--- src/rtl/bchecc_seq_pkg.sv ---
// rtl/bchecc_seq_pkg.sv - shared constants, FSM encoding and helpers for the BCH page sequencer
package bchecc_seq_pkg;

  // engine SFR register addresses
  localparam logic [3:0] ADDR_CTRL = 4'h0;
  localparam logic [3:0] ADDR_CFG  = 4'h4;
  localparam logic [3:0] ADDR_STAT = 4'h8;

  // CTRL bit positions
  localparam int CTRL_START = 0;
  localparam int CTRL_OPT   = 1;

  // STAT bit positions (busy and error bits are informational only here)
  localparam int STAT_FAIL    = 2;
  localparam int STAT_CNT_LSB = 4;
  localparam int STAT_CNT_MSB = 7;

  localparam logic [1:0] SFR_SIZE_WORD = 2'b10;

  typedef enum logic [3:0] {
    S_IDLE,
    S_CFG,
    S_CTRL,
    S_XFER,
    S_WAIT,
    S_STAT,
    S_CHK,
    S_NEXT,
    S_DONE
  } state_t;

  // CTRL word for a given start bit and direction
  function automatic logic [31:0] ctrl_word(input logic start, input logic dec);
    ctrl_word = '0;
    ctrl_word[CTRL_START] = start;
    ctrl_word[CTRL_OPT]   = dec;
  endfunction

endpackage

--- src/rtl/bchecc_seq_sfr.sv ---
// rtl/bchecc_seq_sfr.sv - turns one-cycle read/write requests into registered SFR strobes
module bchecc_seq_sfr (
  input  logic        clk,
  input  logic        rst_n,
  input  logic        wr_req,
  input  logic        rd_req,
  input  logic [3:0]  addr,
  input  logic [31:0] wdata,
  output logic        sfr_en_o,
  output logic        sfr_rd_o,
  output logic        sfr_wr_o,
  output logic [3:0]  sfr_addr_o,
  output logic [31:0] sfr_wdata_o
);

  // register the request so each access is a clean single-cycle strobe; a write wins over a read
  always_ff @(posedge clk or negedge rst_n) begin
    if (!rst_n) begin
      sfr_en_o    <= 1'b0;
      sfr_rd_o    <= 1'b0;
      sfr_wr_o    <= 1'b0;
      sfr_addr_o  <= '0;
      sfr_wdata_o <= '0;
    end else begin
      sfr_en_o <= wr_req | rd_req;
      sfr_rd_o <= rd_req & ~wr_req;
      sfr_wr_o <= wr_req;
      if (wr_req | rd_req) sfr_addr_o <= addr;
      if (wr_req) sfr_wdata_o <= wdata;
    end
  end

endmodule

--- src/rtl/bchecc_seq.sv ---
// rtl/bchecc_seq.sv - page-level sequencer driving the BCH ECC engine sector by sector
module bchecc_seq
  import bchecc_seq_pkg::*;
#(
  parameter int SECT_BYTES = 512,
  parameter int TMO_CYC    = 4095
) (
  input  logic        clk,
  input  logic        rst_n,
  input  logic        page_start_i,
  input  logic        page_dec_i,
  input  logic [3:0]  sect_num_i,
  input  logic [9:0]  ecc_cfg_i,
  input  logic        abort_i,
  input  logic        din_valid_i,
  input  logic [7:0]  din_data_i,
  output logic        din_ready_o,
  output logic        page_busy_o,
  output logic        page_done_o,
  output logic        page_fail_o,
  output logic [15:0] fail_map_o,
  output logic [3:0]  err_max_o,
  output logic        sfr_en_o,
  output logic        sfr_rd_o,
  output logic        sfr_wr_o,
  output logic [1:0]  sfr_size_o,
  output logic [3:0]  sfr_addr_o,
  output logic [31:0] sfr_wdata_o,
  input  logic [31:0] sfr_rdata_i,
  output logic        ecc_wr_o,
  output logic [7:0]  ecc_data_o,
  input  logic        ecc_done_i
);

  localparam int BCW = $clog2(SECT_BYTES) + 1;
  localparam logic [BCW-1:0] LAST_BYTE = BCW'(SECT_BYTES - 1);
  localparam logic [11:0]    WD_LAST   = 12'(TMO_CYC - 1);

  state_t          state, next_state;
  logic            dec_q;
  logic [3:0]      num_q;
  logic [3:0]      sect_q;
  logic [BCW-1:0]  byte_cnt;
  logic [11:0]     wd_cnt;
  logic            abort_hit, accept, wd_expire;
  logic            wr_req, rd_req;
  logic [3:0]      req_addr;
  logic [31:0]     req_wdata;
  logic            stat_fail;
  logic [3:0]      stat_cnt;
  logic            unused_rdata;

  assign abort_hit = abort_i && (state != S_IDLE) && (state != S_DONE);
  assign accept    = (state == S_XFER) && din_valid_i;
  assign wd_expire = (wd_cnt == WD_LAST);
  assign stat_fail = sfr_rdata_i[STAT_FAIL];
  assign stat_cnt  = sfr_rdata_i[STAT_CNT_MSB:STAT_CNT_LSB];
  assign unused_rdata = ^{sfr_rdata_i[31:8], sfr_rdata_i[3], sfr_rdata_i[1:0]};
  assign sfr_size_o = SFR_SIZE_WORD;

  // state register
  always_ff @(posedge clk or negedge rst_n) begin
    if (!rst_n) state <= S_IDLE;
    else        state <= next_state;
  end

  // next-state logic; abort overrides every non-idle transition
  always_comb begin
    next_state = state;
    case (state)
      S_IDLE: if (page_start_i) next_state = S_CFG;
      S_CFG:  next_state = S_CTRL;
      S_CTRL: next_state = S_XFER;
      S_XFER: if (accept && byte_cnt == LAST_BYTE) next_state = S_WAIT;
      S_WAIT: begin
        if (ecc_done_i)     next_state = dec_q ? S_STAT : S_NEXT;
        else if (wd_expire) next_state = S_NEXT;
      end
      S_STAT: next_state = S_CHK;
      S_CHK:  next_state = S_NEXT;
      S_NEXT: next_state = (sect_q == num_q) ? S_DONE : S_CTRL;
      S_DONE: next_state = S_IDLE;
      default: next_state = S_IDLE;
    endcase
    if (abort_hit) next_state = S_DONE;
  end

  // outputs: byte path from the current state, SFR requests from the state being entered
  always_comb begin
    din_ready_o = (state == S_XFER);
    ecc_wr_o    = accept;
    ecc_data_o  = accept ? din_data_i : 8'h00;
    wr_req      = 1'b0;
    rd_req      = 1'b0;
    req_addr    = ADDR_CTRL;
    req_wdata   = '0;
    if (abort_hit) begin
      wr_req = 1'b1;
    end else begin
      case (next_state)
        S_CFG: begin
          wr_req    = 1'b1;
          req_addr  = ADDR_CFG;
          req_wdata = {22'd0, ecc_cfg_i};
        end
        S_CTRL: begin
          wr_req    = 1'b1;
          req_wdata = ctrl_word(1'b1, dec_q);
        end
        S_STAT: begin
          rd_req   = 1'b1;
          req_addr = ADDR_STAT;
        end
        default: ;
      endcase
    end
  end

  // page context, counters and verdict aggregation
  always_ff @(posedge clk or negedge rst_n) begin
    if (!rst_n) begin
      dec_q       <= 1'b0;
      num_q       <= '0;
      sect_q      <= '0;
      byte_cnt    <= '0;
      wd_cnt      <= '0;
      fail_map_o  <= '0;
      err_max_o   <= '0;
      page_fail_o <= 1'b0;
      page_done_o <= 1'b0;
      page_busy_o <= 1'b0;
    end else begin
      page_done_o <= (state == S_DONE);
      page_busy_o <= (next_state != S_IDLE);
      byte_cnt    <= (state == S_XFER) ? byte_cnt + BCW'(accept) : '0;
      wd_cnt      <= (state == S_WAIT) ? wd_cnt + 12'd1 : '0;
      if (state == S_IDLE && page_start_i) begin
        dec_q       <= page_dec_i;
        num_q       <= sect_num_i;
        sect_q      <= '0;
        fail_map_o  <= '0;
        err_max_o   <= '0;
        page_fail_o <= 1'b0;
      end
      if (abort_hit) begin
        fail_map_o[sect_q] <= 1'b1;
      end else begin
        case (state)
          S_WAIT: if (!ecc_done_i && wd_expire) fail_map_o[sect_q] <= 1'b1;
          S_CHK: begin
            if (stat_fail)               fail_map_o[sect_q] <= 1'b1;
            else if (stat_cnt > err_max_o) err_max_o <= stat_cnt;
          end
          S_NEXT: if (sect_q != num_q) sect_q <= sect_q + 4'd1;
          S_DONE: page_fail_o <= |fail_map_o;
          default: ;
        endcase
      end
    end
  end

  bchecc_seq_sfr u_sfr (
    .clk         (clk),
    .rst_n       (rst_n),
    .wr_req      (wr_req),
    .rd_req      (rd_req),
    .addr        (req_addr),
    .wdata       (req_wdata),
    .sfr_en_o    (sfr_en_o),
    .sfr_rd_o    (sfr_rd_o),
    .sfr_wr_o    (sfr_wr_o),
    .sfr_addr_o  (sfr_addr_o),
    .sfr_wdata_o (sfr_wdata_o)
  );

endmodule

--- config.mk ---
export PLATFORM = asap7
export DESIGN_NAME = bchecc_seq
export DESIGN_NICKNAME = d
export VERILOG_FILES = /design/src/rtl/bchecc_seq_pkg.sv /design/src/rtl/bchecc_seq_sfr.sv /design/src/rtl/bchecc_seq.sv
export SDC_FILE = /design/constraint.sdc
export NUM_CORES = 1
export LEC_CHECK = 0
export BUFFER_PORTS_ARGS = -buffer_cell BUFx3_ASAP7_75t_R
export CORE_MARGIN = 1
export CORE_UTILIZATION = 30
export CORNER = TC
export CTS_CLUSTER_DIAMETER = 25
export DETAILED_ROUTE_END_ITERATION = 8
export GPL_ROUTABILITY_DRIVEN = 0
export GPL_TIMING_DRIVEN = 0
export PLACE_DENSITY_LB_ADDON = 0.25
export SLEW_MARGIN = 20
export SYNTH_ARGS = -nofsm -noshare
export SYNTH_HDL_FRONTEND = slang
export SYNTH_HIERARCHICAL = 1
export SYNTH_MINIMUM_KEEP_SIZE = 0
export SYNTH_SLANG_ARGS = --single-unit
--- constraint.sdc ---
# times in ps, capacitances in fF
create_clock -name clk -period 390 [get_ports clk]
set_input_delay 58.5 -clock clk [delete_from_list [all_inputs] [get_ports clk]]
set_output_delay 58.5 -clock clk [all_outputs]
set_load 0.5 [all_outputs]
--- asap7_excerpts/config.mk ---
# Excerpt of asap7/config.mk
# The design's config.mk overrides what is set with ?=.
export DONT_USE_CELLS          = *x1p*_ASAP7* *xp*_ASAP7*
export DONT_USE_CELLS          += SDF* ICG*
export IO_PLACER_H             ?= M4
export IO_PLACER_V             ?= M5
export MIN_ROUTING_LAYER       ?= M2
export MIN_CLK_ROUTING_LAYER   ?= M4
export MAX_ROUTING_LAYER       ?= M7
--- asap7_excerpts/tech.lef ---
# Excerpt of asap7/lef/asap7_tech_1x_201209.lef
LAYER M2
  TYPE ROUTING ;
  DIRECTION HORIZONTAL ;
  WIDTH 0.018 ;
  PITCH 0.045 0.036 ;
END M2
LAYER M3
  TYPE ROUTING ;
  DIRECTION VERTICAL ;
  PITCH 0.036 ;
  WIDTH 0.018 ;
END M3
LAYER M4
  TYPE ROUTING ;
  DIRECTION HORIZONTAL ;
  PITCH 0.048 ;
  WIDTH 0.024 ;
END M4
LAYER M5
  TYPE ROUTING ;
  DIRECTION VERTICAL ;
  PITCH 0.048 ;
  WIDTH 0.024 ;
END M5
LAYER M6
  TYPE ROUTING ;
  DIRECTION HORIZONTAL ;
  PITCH 0.064 ;
  WIDTH 0.032 ;
END M6
LAYER M7
  TYPE ROUTING ;
  DIRECTION VERTICAL ;
  PITCH 0.064 ;
  WIDTH 0.032 ;
  TYPE ROUTING ;
  DIRECTION VERTICAL ;
END M7
# Excerpt of asap7/lef/asap7sc7p5t_28_R_1x_220121a.lef
SITE asap7sc7p5t
  CLASS CORE ;
  SIZE 0.054 BY 0.270 ;
END asap7sc7p5t
--- asap7_excerpts/setRC.tcl ---
# Excerpt of asap7/setRC.tcl
# kohm/um and fF/um, for estimates until the routed wires are extracted.
set_layer_rc -layer M2 -resistance 4.62311E-02 -capacitance 1.84542E-01
set_layer_rc -layer M3 -resistance 3.63251E-02 -capacitance 1.53955E-01
set_layer_rc -layer M4 -resistance 2.03083E-02 -capacitance 1.89434E-01
set_layer_rc -layer M5 -resistance 1.93005E-02 -capacitance 1.71593E-01
set_layer_rc -layer M6 -resistance 1.18619E-02 -capacitance 1.76146E-01
set_layer_rc -layer M7 -resistance 1.25311E-02 -capacitance 1.47030E-01
set_wire_rc -signal -resistance 3.23151E-02 -capacitance 1.73323E-01
set_wire_rc -clock -resistance 5.13971E-02 -capacitance 1.44549E-01
--- asap7_excerpts/cells.lib ---
/* Parts of the Liberty data used for synthesis and timing (excerpt, values as in the source). It
   holds, for a selection of cell families, the type with the most instances after synthesis of run
   1. It also covers part of the worst setup path after layout of run 1. Some of that path's arcs
   have their delay table, with only the index points near the path's slews and loads. Of an arc's
   conditions, only those that set its delay on the path are kept. All files have the units and
   conditions of the first. Everything else is left out. */
/* asap7/lib/NLDM/asap7sc7p5t_AO_RVT_TT_nldm_211120.lib.gz */
library (asap7sc7p5t_AO_RVT_TT_nldm_211120) {
  delay_model : table_lookup;
  capacitive_load_unit (1,ff);
  leakage_power_unit : "1pW";
  time_unit : "1ps";
  voltage_unit : "1V";
  nom_temperature : 25;
  nom_voltage : 0.7;
  operating_conditions (PVT_0P7V_25C) {
    process : 1;
    temperature : 25;
    voltage : 0.7;
  }
  lu_table_template (delay_template_7x7_x1) {
    variable_1 : input_net_transition;
    variable_2 : total_output_net_capacitance;
  }
  cell (AO21x1_ASAP7_75t_R) {
    area : 0.08748;
    leakage_power () {
      value : 121.333;
    }
    pin (Y) {
      direction : output;
      function : "(A1 * A2) + (B)";
      max_capacitance : 46.08;
    }
    pin (A1) {
      direction : input;
      capacitance : 0.556025;
    }
    pin (A2) {
      direction : input;
      capacitance : 0.57002;
    }
    pin (B) {
      direction : input;
      capacitance : 0.570737;
    }
  }
  cell (AO21x2_ASAP7_75t_R) {
    area : 0.10206;
    pin (Y) {
      direction : output;
      function : "(A1 * A2) + (B)";
      max_capacitance : 92.16;
      timing () {
        related_pin : "B";
        timing_sense : positive_unate;
        timing_type : combinational;
        when : "(!A1 * A2)";
        cell_rise (delay_template_7x7_x1) {
          index_1 ("5, 10, 20");
          index_2 ("1.44, 2.88");
          values ( \
            "15.6328, 18.9114", \
            "17.4474, 20.7418", \
            "20.6927, 23.9607" \
          );
        }
      }
    }
    pin (A1) {
      direction : input;
      capacitance : 0.556339;
    }
    pin (A2) {
      direction : input;
      capacitance : 0.5718;
    }
    pin (B) {
      direction : input;
      capacitance : 0.572446;
    }
  }
}
/* asap7/lib/NLDM/asap7sc7p5t_INVBUF_RVT_TT_nldm_220122.lib.gz */
library (asap7sc7p5t_INVBUF_RVT_TT_nldm_211120) {
  cell (INVx1_ASAP7_75t_R) {
    area : 0.04374;
    leakage_power () {
      value : 51.1588;
    }
    pin (Y) {
      direction : output;
      function : "!A";
      max_capacitance : 46.08;
    }
    pin (A) {
      direction : input;
      capacitance : 0.619928;
    }
  }
}
/* asap7/lib/NLDM/asap7sc7p5t_SEQ_RVT_TT_nldm_220123.lib */
library (asap7sc7p5t_SEQ_RVT_TT_nldm_220123) {
  lu_table_template (delay_template_7x7) {
    variable_1 : input_net_transition;
    variable_2 : total_output_net_capacitance;
  }
  cell (DFFASRHQNx1_ASAP7_75t_R) {
    area : 0.37908;
    leakage_power () {
      value : 288.555;
    }
    pin (QN) {
      direction : output;
      function : "IQN";
      max_capacitance : 46.08;
      timing () {
        related_pin : "CLK";
        timing_sense : non_unate;
        timing_type : rising_edge;
        cell_fall (delay_template_7x7) {
          index_1 ("10, 20, 40");
          index_2 ("0.72, 1.44, 2.88");
          values ( \
            "54.0278, 59.8579, 68.9454", \
            "57.3852, 63.2169, 72.3062", \
            "63.0432, 68.8819, 77.9739" \
          );
        }
      }
    }
    pin (CLK) {
      direction : input;
      capacitance : 0.462899;
    }
    pin (D) {
      direction : input;
      capacitance : 0.561679;
    }
    pin (RESETN) {
      direction : input;
      capacitance : 0.73979;
    }
    pin (SETN) {
      direction : input;
      capacitance : 1.07945;
    }
    ff (IQN,IQNN) {
      clear : "!SETN";
      clocked_on : "CLK";
      next_state : "!D";
      preset : "!RESETN";
    }
  }
}
/* asap7/lib/NLDM/asap7sc7p5t_SIMPLE_RVT_TT_nldm_211120.lib.gz */
library (asap7sc7p5t_SIMPLE_RVT_TT_nldm_211120) {
  lu_table_template (delay_template_7x7_x1) {
    variable_1 : input_net_transition;
    variable_2 : total_output_net_capacitance;
  }
  cell (AND2x2_ASAP7_75t_R) {
    area : 0.08748;
    leakage_power () {
      value : 149.786;
    }
    pin (Y) {
      direction : output;
      function : "(A * B)";
      max_capacitance : 92.16;
    }
    pin (A) {
      direction : input;
      capacitance : 0.483326;
    }
    pin (B) {
      direction : input;
      capacitance : 0.526322;
    }
  }
  cell (NOR2x1_ASAP7_75t_R) {
    area : 0.08748;
    pin (Y) {
      direction : output;
      function : "(!A * !B)";
      max_capacitance : 46.08;
      timing () {
        related_pin : "B";
        timing_sense : negative_unate;
        timing_type : combinational;
        cell_rise (delay_template_7x7_x1) {
          index_1 ("10, 20, 40");
          index_2 ("0.72, 1.44");
          values ( \
            "9.71345, 12.7294", \
            "12.2779, 15.8252", \
            "15.6756, 20.4139" \
          );
        }
      }
    }
    pin (A) {
      direction : input;
      capacitance : 1.00136;
    }
    pin (B) {
      direction : input;
      capacitance : 1.01718;
    }
  }
  cell (OR4x1_ASAP7_75t_R) {
    area : 0.10206;
    pin (Y) {
      direction : output;
      function : "(A) + (B) + (C) + (D)";
      max_capacitance : 46.08;
      timing () {
        related_pin : "D";
        timing_sense : positive_unate;
        timing_type : combinational;
        cell_fall (delay_template_7x7_x1) {
          index_1 ("10, 20, 40");
          index_2 ("2.88, 5.76");
          values ( \
            "48.3407, 59.393", \
            "50.2253, 61.2706", \
            "53.5922, 64.6341" \
          );
        }
      }
    }
    pin (A) {
      direction : input;
      capacitance : 0.596175;
    }
    pin (B) {
      direction : input;
      capacitance : 0.551855;
    }
    pin (C) {
      direction : input;
      capacitance : 0.547777;
    }
    pin (D) {
      direction : input;
      capacitance : 0.567232;
    }
  }
}
### After elaboration in Yosys (flattened, before gate mapping)

Index checks and enable logic that the tools add are counted.

| storage, ports and cells | value |
|---|---|
| register bits after elaboration | 97 |
| input port bits | 61 |
| word-level logic and storage cells | 93 |

| cells by class | value |
|---|---|
| add/subtract/negate cells | 3 |
| magnitude comparators | 3 |
| equality and inequality tests | 16 |
| multiplexer cells | 38 |
| bitwise logic cells | 4 |
| reduce and logical (&&, ||, !) cells | 13 |

Operators with widths:

| kind | count |
|---|---|
| 16-bit two-way mux | 4 |
| 4-bit two-way mux | 16 |
| 16-bit case mux with 2 select lines | 1 |
| 4-bit case mux with 8 select lines | 1 |
| 4-bit by 3-bit == test with 1-bit output, second input constant | 5 |
| 10-bit two-way mux | 2 |
| 10-bit case mux with 2 select lines | 1 |
| 16-bit bitwise OR | 1 |
| 16-bit OR reduction | 1 |
| 12-bit by 1-bit adder with 12-bit output, second input constant | 1 |
| 12-bit == test, second input constant | 1 |
| 4-bit by 2-bit == test with 1-bit output, second input constant | 3 |
| 12-bit two-way mux | 1 |
| 10-bit by 1-bit adder with 10-bit output | 1 |
| 10-bit by 9-bit == test with 1-bit output, second input constant | 1 |
| 4-bit by 1-bit == test with 1-bit output, second input constant | 2 |
| 1-bit two-way mux | 8 |
| 8-bit two-way mux | 1 |
| 4-bit case mux with 2 select lines | 1 |
| 4-bit nonzero test | 2 |
| 1-bit logical AND | 7 |
| 4-bit by 5-bit < comparator with 1-bit output, second input constant | 1 |
| 4-bit by 1-bit adder with 4-bit output, second input constant | 1 |
| 1-bit demux with 4-bit select | 1 |
| 13 further kinds | 13 |

### Longest topological paths before layout

Gate-level depths: netlist of run 1.

| depth | value |
|---|---|
| depth after elaboration | 12 |
| depth in mapped cells | 11 |
| depth with buffers taken out | 9 |

### Hierarchy

Netlist of run 1, hierarchy kept.

Modules (own cells, without submodules):

| module | times used | cells an instance | area each (sq um) |
|---|---|---|---|
| bchecc_seq | 1 | 314 | 45.052 |
| bchecc_seq_sfr | 1 | 161 | 23.751 |

### Worst setup path after synthesis of run 1

Ideal clock, no wire load.

| timing | value |
|---|---|
| path kind | flip-flop to flip-flop |
| start point | register state[0] |
| end point | register u_sfr.sfr_addr_o[2] |
| arrival | 411.0 ps |
| required time | 381.5 ps |
| setup slack | -29.5 ps |
| cell stages (with the launch flop) | 11 |
| path buffers | 1 |
| period minus slack after synthesis | 419.5 ps |
| path through | DFFASRHQNx1 OR2x2 OR5x1 OR4x1 AOI221x1 AND4x2 AO21x1 OR2x2 BUFx6f NOR2x1 AO21x2 |

| on the way | value |
|---|---|
| word-level cells in the longest chain between the ends | 11 |

RTL lines:

| item | RTL line | text |
|---|---|---|
| start, declared | bchecc_seq.sv:39 | `state_t state, next_state;` |
| start signal, assigned | bchecc_seq.sv:64 | `else state <= next_state;` |
| 4-bit by 2-bit == test with 1-bit output | bchecc_seq.sv:54, bchecc_seq.sv:70 |  |
| 1-bit logical AND | bchecc_seq.sv:54 | `assign accept = (state == S_XFER) && din_valid_i;` |
| 1-bit logical AND | bchecc_seq.sv:74 | `S_XFER: if (accept && byte_cnt == LAST_BYTE) next_state = S_WAIT;` |
| 4-bit two-way mux | bchecc_seq.sv:74 |  |
| 4-bit case mux with 8 select lines | bchecc_seq.sv:70 | `case (state)` |
| 4-bit two-way mux | bchecc_seq.sv:85 | `if (abort_hit) next_state = S_DONE;` |
| 4-bit by 2-bit == test with 1-bit output / 4-bit by 1-bit == test with 1-bit output (equally long branches) | bchecc_seq.sv:100 | `case (next_state)` |
| 2-bit OR reduction (no source line) | - |  |
| 1-bit two-way mux | bchecc_seq.sv:100 |  |
| 1-bit two-way mux * | bchecc_seq.sv:97 | `if (abort_hit) begin` |
| net wr_req | bchecc_seq.sv:46 | `logic wr_req, rd_req;` |
| 1-bit bitwise OR * | bchecc_seq_sfr.sv:28 | `if (wr_req \| rd_req) sfr_addr_o <= addr;` |
| end signal, assigned | bchecc_seq_sfr.sv:28 |  |
| end, declared | bchecc_seq_sfr.sv:12 | `output logic [3:0] sfr_addr_o,` |

The timed path passes the listed nets; every way through them passes the cells marked *.
A chain may end at the register's enable or synchronous reset.

### Worst setup path in the final report of run 1

| timing | value |
|---|---|
| start point | register byte_cnt[5] |
| end point | register u_sfr.sfr_addr_o[1] |

| on the way | value |
|---|---|
| word-level cells in the longest chain between the ends | 10 |

RTL lines:

| item | RTL line | text |
|---|---|---|
| start, declared | bchecc_seq.sv:43 | `logic [BCW-1:0] byte_cnt;` |
| start signal, assigned | bchecc_seq.sv:135 | `byte_cnt <= (state == S_XFER) ? byte_cnt + BCW'(accept) : '0;` |
| 10-bit by 9-bit == test with 1-bit output * | bchecc_seq.sv:74 |  |
| 1-bit logical AND * | bchecc_seq.sv:74 |  |
| 4-bit two-way mux * | bchecc_seq.sv:74 |  |
| 4-bit case mux with 8 select lines * | bchecc_seq.sv:70 |  |
| 4-bit two-way mux * | bchecc_seq.sv:85 |  |
| 4-bit by 2-bit == test with 1-bit output / 4-bit by 1-bit == test with 1-bit output (equally long branches) | bchecc_seq.sv:100 |  |
| 2-bit OR reduction (no source line) * | - |  |
| 1-bit two-way mux * | bchecc_seq.sv:100 |  |
| 1-bit two-way mux * | bchecc_seq.sv:97 |  |
| net wr_req | bchecc_seq.sv:46 |  |
| 1-bit bitwise OR * | bchecc_seq_sfr.sv:28 |  |

Marks and branches as above.

### Cells and area after synthesis of run 1, for the excerpt's cell types

Instances and area:

| cell type | count | total area (sq um) |
|---|---|---|
| DFFASRHQNx1 | 97 | 36.771 |
| INVx1 | 80 | 3.499 |
| AND2x2 | 55 | 4.811 |
| AO21x1 | 44 | 3.849 |
| NOR2x1 | 13 | 1.137 |
| OR4x1 | 5 | 0.510 |
| AO21x2 | 4 | 0.408 |
| types not in the excerpt (29) | 177 | 17.817 |
| total | 475 | 68.803 |

### Cell delays on the worst setup path of the routed design of run 1

Loads are pin plus wire capacitance. Wire resistance can move a delay away from a plain table lookup.

| launch | value |
|---|---|
| path kind | flip-flop to flip-flop |
| launch clock arrival | 65.9 ps |

Arcs:

| cell type | pins | edges | input wire delay (ps) | input transition (ps) | output load (fF) | arc delay (ps) |
|---|---|---|---|---|---|---|
| DFFASRHQNx1 | CLK->QN | rise->fall | 0.0 | 28.4 | 1.47 | 65.7 |
| OR4x1 | C->Y | fall->fall | 0.2 | 27.9 | 2.41 | 48.9 |
| OR3x1 | B->Y | fall->fall | 0.2 | 26.4 | 0.63 | 31.9 |
| OR4x1 | D->Y | fall->fall | 0.0 | 11.7 | 2.94 | 48.7 |
| AND4x1 | D->Y | fall->fall | 0.5 | 30.3 | 1.59 | 27.7 |
| AO21x2 | B->Y | fall->fall | 0.1 | 14.8 | 2.15 | 29.4 |
| AO21x2 | A2->Y | fall->fall | 0.4 | 14.1 | 5.61 | 34.0 |
| BUFx3 | A->Y | fall->fall | 1.3 | 27.3 | 2.13 | 25.3 |
| OR2x6 | A->Y | fall->fall | 0.1 | 10.1 | 6.58 | 30.0 |
| NOR2x1 | B->Y | fall->rise | 1.0 | 16.5 | 0.79 | 11.7 |
| AO21x2 | B->Y | rise->rise | 0.1 | 14.5 | 0.66 | 17.1 |

| end of the path | value |
|---|---|
| arrival | 440.4 ps |
| required time | 439.5 ps |
| setup slack | -0.9 ps |

==> results of run 1 <==
==> where the power goes <==
group / internal [mW] / switching (mW) / total [mW]
clock network: 0.0679 / 0.105 / 0.173
registers: 0.322 / 0.0297 / 0.352
logic: 0.333 / 0.262 / 0.595
total: 0.723 / 0.397 / 1.12
==> sequential cells by signal, indices dropped and copies added, names as in the netlist, 4 cells and up <==
signal	flops
state	4
u_sfr/sfr_addr_o	4
fail_map_o	16
wd_cnt	12
sect_q	4
u_sfr/sfr_wdata_o	32
num_q	4
byte_cnt	10
err_max_o	4
==> kinds of logic after synthesis <==
kind of cell               after synthesis  share of synthesized area (%)
and+or+nand+nor                        171                           22.4
buffers and inverters                  102                           7.63
DFF                                     97                           53.4
AOI/OAI and AO/OA                       90                           13.6
xor gates and xnor gates                10                           2.33
other                                    3                          0.191
adders and majority gates                2                          0.381
==> cell usage after synthesis (all sizes together) <==
master and count:
OR2 10, XNOR2 2, AND5 3, OR5 3, AO32 11, NOR2 13, OAI21 9, AOI21 4
DFFASRHQN 97, AND2 55, INV 81, OR4 5, NOR3 1, AOI221 1, BUF 21, AO221 1
TIEHI 2, MAJ 2, NAND2 24, AO21 48, XOR2 8, TIELO 1, OA211 2, AO22 1
OAI22 6, AND4 7, OA21 7, AND3 33, OR3 17
==> cell type report <==
type | instances | area share, %
Buffer | 20 | 2.05
Clock buffer | 11 | 1.39
Clock inverter | 5 | 0.484
Inverter | 81 | 3.90
Multi-Input combinational cell | 274 | 29.6
Sequential cell | 97 | 39.4
Tap cell | 110 | 3.44
Tie cell | 123 | 5.76
Timing Repair Buffer | 135 | 13.9
Timing Repair inverter | 1 | 0.109
==> routing by layer <==
| metal | track usage, % | routed length, um | vias to the layer above |
|---|---|---|---|
| M1 | - | - | 1955 |
| M2 | 14.8 | 625 | 2873 |
| M3 | 11.7 | 738 | 294 |
| M4 | 1.84 | 128 | 68 |
| M5 | 2.06 | 52 | 0 |
| M6 | 0 | 0 | 0 |
| M7 | 0 | 0 | - |
==> per-stage QoR <==
step | utilization (%) | TNS [ps] | area (um2) | setup slack, ps | power (mW)
6_report | 41.7 | -1.75 | 93.4 | -0.887 | 1.12
3_5_place_dp | 38.6 | -1309 | 86.4 | -45.7 | 0.826
2_1_floorplan | - | -102 | 74.1 | -7.95 | 0.674
3_3_place_gp | 38.6 | -1304 | 86.4 | -46.8 | 0.821
5_1_grt | 41.7 | -143 | 93.4 | -7.55 | 1.16
4_1_cts | 40.0 | 0 | 89.4 | 0.395 | 1.02
==> repair_timing <==
action / 4_1_cts / 5_1_grt
pin swaps: 8 / 20
resized for setup: 7 / 42
endpoints found under the setup margin: 38 / 34
hold buffers: 0 / 1
setup buffers: 14 / 11
cloned: 0 / 5
hold endpoints to repair: 0 / 9
==> how the worst max path moves through the flow <==
stage / start / to / slack [ps]
6_report: byte_cnt[5]$_DFF_PN0_ / u_sfr/sfr_addr_o[1]$_DFFE_PN0P_ / -0.9
3_3_place_gp: state[0]$_DFF_PN0_ / u_sfr/sfr_wdata_o[5]$_DFFE_PN0P_ / -47
3_5_place_dp: state[0]$_DFF_PN0_ / u_sfr/sfr_wdata_o[4]$_DFFE_PN0P_ / -46
2_1_floorplan: state[0]$_DFF_PN0_ / u_sfr/sfr_addr_o[2]$_DFFE_PN0P_ / -8
5_1_grt: byte_cnt[5]$_DFF_PN0_ / u_sfr/sfr_addr_o[0]$_DFFE_PN0P_ / -8
4_1_cts: state[1]$_DFF_PN0_ / u_sfr/sfr_wdata_o[27]$_DFFE_PN0P_ / 0.4
==> results_dict.tcl, run 1 <==
set metrics [dict create \
    drtAntennaViolNets 0 \
    antenna-diode-count 0 \
    synth_warnings 33 \
    htreeDepth 3 \
    core_area_um2 224 \
    power.density_cell_area_nw_per_um2 12000 \
    numClockSinks 97 \
    tritoncts_clock_tree "built" \
    first_global_vias 4774 \
    core.rowCount 55 \
    grt_setup_unrepaired "true" \
    fraction_of_final_layout_cells_sized_beyond_drive_strength_1_pct 36.4 \
    synth.top_cell.area_share_pct 53.4 \
    tritoncts.num_buffers 9 \
    arrival_ps 440 \
    synthDominantAreaCellType "DFFASRHQNx1" \
    max-cap-violations 0 \
    nNetsFinal 803 \
    detailed_route_wl_mm 1.54 \
    critical_path.max_stage_delay_ps 66 \
    layout_min_cycle_time_ps 391 \
    place.detailed.instances 809 \
    timing.final.crit_share_pct 100 \
    cp_common_cell "AO21x2" \
    list_of_cells_traversed_by_the_critical_path "OR4x1 -> OR3x1 -> OR4x1 -> AND4x1 -> AO21x2 -> AO21x2 -> BUFx3 -> OR2x6 -> NOR2x1 -> AO21x2" \
    postSynthRegisterBits 97 \
    grt_util_all_layers_pct 6.18 \
    grt_pass1_wl_mm 2.39 \
    worstReg2RegEnd "u_sfr/sfr_addr_o[1]$_DFFE_PN0P_" \
    cp_data_required_time_ps 440 \
    final_hold_violation_count 0 \
    static_leakage_nw 72.8 \
    detail_route.drc_violations 0 \
    die-width_um 17.1 \
    clock.fmax_mhz 2560 \
    violations "negative setup slack" \
    nature_of_the_critical_path_startpoint "flip-flop" \
    dp_hpwl_mm 1.10 \
    path_delay_family "simple AND/OR/NAND/NOR gates" \
    setup.worst_path.class "flip-flop to flip-flop" \
    r2r_start "byte_cnt[5]$_DFF_PN0_" \
    vias_per_cell 6.06 \
    clk_pin_slew_worst_paths_ps 28 \
    endpoint_kind "flip-flop" \
    filler_cell_count 1126 \
    hold_path.class "primary input to asynchronous set/reset pin" \
    path_depth 10 \
    finalMaxSlewViolations 0 \
    layout.cells.most_common "BUFx3" \
    clockRootBuffer "BUFx4" \
    sequential_cell_area_um2 36.8 \
    ir_drop_uv 3350 \
    layout.cells.most_common_list "128 x BUFx3, 98 x TIEHIx1, 97 x DFFASRHQNx1" \
    post-route-worst-setup-slack_ps -0.887 \
    timing.final.setup_violations 2 \
    worst-r2r-setup-slack_ps -0.9 \
    finish.cell_count_without_fillers 857 \
    synthTopCellsByArea "DFFASRHQNx1 53%, AND2x2 7.0%, AO21x1 5.6%" \
    detail_route.first_pass.iterations 4 \
    tightestPinTransition_ps 70.1 \
    worst_slew_margin_rel_pct 78.1 \
    crit_path_top_delay_cell "DFFASRHQNx1" \
    multi_input_area_um2 27.6 \
    design.die.area_um2 294 \
    synthesis.instances 475 \
    i_o_pin_count 135 \
    grt_remaining_overflow 0 \
    clock_latency_ps 67 \
    crit_buf_inv 1 \
    number_of_drc_markers_after_the_initial_detailed_route_iteration 91 \
    place.port_buffers 104 \
    start_util_pct 30.8 \
    synth_cell_types 36 \
    post_synthesis_instance_area_um2 68.8 \
    synth.yosys.seq_area_share_pct 53.4 \
    grt_max_degree 98 \
    area_growth_pct 35.7 \
    clock-skew-final_ps 5.03 \
    critical_path.max_fanout 5 \
    fin_hold_ws_ps 5.18 \
    status "complete, but fails checks" \
    worst-r2r-cell-count 10 \
    clockBufferDepth 2 \
    wl_per_cell_um 1.80 \
    detailroute.via_count 5190 \
    fp.dieH_um 17.1 \
    avgSynthCellArea_um2 0.145 \
]
(Power assumes the default switching activity.)
==> run 2: changes to the inputs <==
BUFFER_PORTS_ARGS = -buffer_cell BUFx2_ASAP7_75t_R   (was -buffer_cell BUFx3_ASAP7_75t_R)
PLACE_DENSITY = 0.61   (was unset)
PLACE_DENSITY_LB_ADDON = unset   (was 0.25)
clock period = 350 ps   (was 390 ps; I/O delays follow)
==> run 2 against run 1 <==
The run still ends with negative setup slack unresolved. Power is 2.5% higher. Combinational power is 4.5% lower. Core utilization is 0.70 points lower. Final cell count is 0.58% higher. Routed wire length is 8.2% lower. Fmax is 1.8% higher. Via count is 3.1% lower. Sequential share of layout area is 0.67 points higher. Largest power group unchanged. Highest routed layer unchanged.
==> results_dict.tcl, run 2 (same netlist as run 1, synthesis figures left out) <==
set metrics [dict create \
    status "complete, but fails checks" \
    violations "negative setup slack" \
    numClockSinks 97 \
    drtAntennaViolNets 0 \
    tritoncts.num_buffers 9 \
    utilization_pct 41.0 \
    vias_per_cell 5.83 \
    number_of_drc_markers_after_the_initial_detailed_route_iteration 122 \
    path_delay_family "simple AND/OR/NAND/NOR gates" \
    grt_pass1_wl_mm 2.26 \
    clockBufferDepth 2 \
    post-place-ws_ps -85.3 \
    power.density_cell_area_nw_per_um2 12500 \
    critical_path.max_fanout 6 \
    layout_min_cycle_time_ps 384 \
    finalMaxSlewViolations 0 \
    cp_common_cell "OR4x1" \
    grt_remaining_overflow 0 \
    layout.cells.most_common_list "123 x BUFx2, 98 x TIEHIx1, 97 x DFFASRHQNx1" \
    grt_util_all_layers_pct 5.92 \
    detailroute.via_count 5028 \
    crit_path_top_delay_cell "DFFASRHQNx1" \
    fraction_of_final_layout_cells_sized_beyond_drive_strength_1_pct 36.7 \
    grt_max_degree 47 \
    max_ffs_per_register 32 \
    clk_pin_slew_worst_paths_ps 32 \
    list_of_cells_traversed_by_the_critical_path "OR4x1 -> OR3x1 -> OR4x1 -> AOI221x1 -> AND4x2 -> AO21x2 -> BUFx4f -> AND2x2 -> AO21x1" \
    critical_path.max_stage_delay_ps 67 \
    filler_cell_count 1196 \
    i_o_pin_count 135 \
    timing.final.setup_violations 38 \
    hold_path.class "primary input to asynchronous set/reset pin" \
    core.rowCount 55 \
    tritoncts_clock_tree "built" \
    setup_total_negative_slack_ps -1111 \
    layout.cells.most_common "BUFx2" \
    detail_route.drc_violations 0 \
    fp.dieH_um 17.1 \
    clock-skew-final_ps 6.74 \
    wl_per_cell_um 1.65 \
    timing.final.crit_share_pct 110 \
    top_register "u_sfr/sfr_wdata_o" \
    final_hold_violation_count 0 \
    nNetsFinal 808 \
    clockRootBuffer "BUFx4" \
    endpoint_kind "flip-flop" \
    finish.cell_count_without_fillers 862 \
    tightestPinTransition_ps 63.3 \
    place.port_buffers 104 \
    ir_drop_uv 3490 \
    antenna-diode-count 0 \
    clock_latency_ps 68 \
    cp_data_required_time_ps 401 \
    grt_setup_unrepaired "true" \
    detail_route.first_pass.iterations 4 \
    post-route-worst-setup-slack_ps -33.8 \
    die-width_um 17.1 \
    detailed_route_wl_mm 1.42 \
    static_leakage_nw 68.1 \
    top_regs "u_sfr/sfr_wdata_o: 32 flops, fail_map_o: 16 flops, wd_cnt: 12 flops" \
    start_util_pct 30.8 \
    arrival_ps 434 \
    design.die.area_um2 294 \
    place.detailed.instances 811 \
    area_growth_pct 33.4 \
    crit_buf_inv 1 \
    dp_hpwl_mm 1.03 \
    first_global_vias 4632 \
    core_area_um2 224 \
    power.total_mw 1.15 \
    nature_of_the_critical_path_startpoint "flip-flop" \
    clock.fmax_mhz 2610 \
    htreeDepth 3 \
    setup.worst_path.class "flip-flop to flip-flop" \
    max-cap-violations 0 \
    worst_slew_margin_rel_pct 80.2 \
]
run 2: cell count changes in the layout (fill, tap and decap cells not counted), sizes merged:
cell,delta
INV,-1
OR2,-1
CKINVDC,+1
BUF,+6
run 2: layout make-up:
class	instances	area [um2]	share of cell area [%]
Clock inverter	6	0.816	0.889
Buffer	20	2.04	2.22
Tap cell	110	3.21	3.49
Clock buffer	10	1.09	1.19
Tie cell	123	5.38	5.86
Multi-Input combinational cell	273	27.3	29.7
Sequential cell	97	36.8	40.1
Timing Repair Buffer	142	11.6	12.6
Inverter	81	3.60	3.92
run 2: report_power, final:
group / switching (mW) / leakage, nW / internal, mW / total, mW
logic: 0.264 / 51.1 / 0.303 / 0.568
registers: 0.0308 / 15.0 / 0.359 / 0.390
clock network: 0.124 / 2.07 / 0.0669 / 0.190
run 2: worst min-delay path, delay by kind of cell:
family | cells | cell delay [ps]
buffers and inverters | 3 | 65
run 2: worst paths after layout:
| check | slack [ps] | start | to | cells after the start |
|---|---|---|---|---|
| max in group asynchronous | 264 | rst_n | u_sfr/sfr_rd_o$_DFF_PN0_ | 4 |
| max | -34 | byte_cnt[5]$_DFF_PN0_ | u_sfr/sfr_wdata_o[0]$_DFFE_PN0P_ | 9 |
| max reg2reg | -34 | byte_cnt[5]$_DFF_PN0_ | u_sfr/sfr_wdata_o[0]$_DFFE_PN0P_ | 9 |
| min in group clk | 18 | page_dec_i | dec_q$_DFFE_PN0P_ | 3 |
| min reg2reg | 60 | fail_map_o[7]$_DFF_PN0_ | fail_map_o[7]$_DFF_PN0_ | 1 |
| min | 15 | rst_n | err_max_o[0]$_DFF_PN0_ | 3 |
run 2: through the flow:
step | hold slack [ps] | cell area (um2)
2_1_floorplan | 31.3 | 74.1
3_3_place_gp | 61.7 | 84.9
3_5_place_dp | 55.9 | 85.8
4_1_cts | 0.160 | 90.3
5_1_grt | 11.2 | 91.8
6_report | 14.7 | 91.8
run 2: repair_timing:
action / CTS / global route
hold endpoints to repair: 14 / 1
cloned: 1 / 1
resized for setup: 16 / 20
endpoints found under the setup margin: 49 / 48
hold buffers: 9 / 1
pin swaps: 8 / 14
setup buffers: 17 / 7
run 2: per-layer routing:
layer,global-route usage [%],vias up,wire (um)
M1,-,1964,-
M2,12.9,2753,550
M3,11.8,232,701
M4,1.68,79,96
M5,2.66,0,69
M6,0,0,0
M7,0,-,0
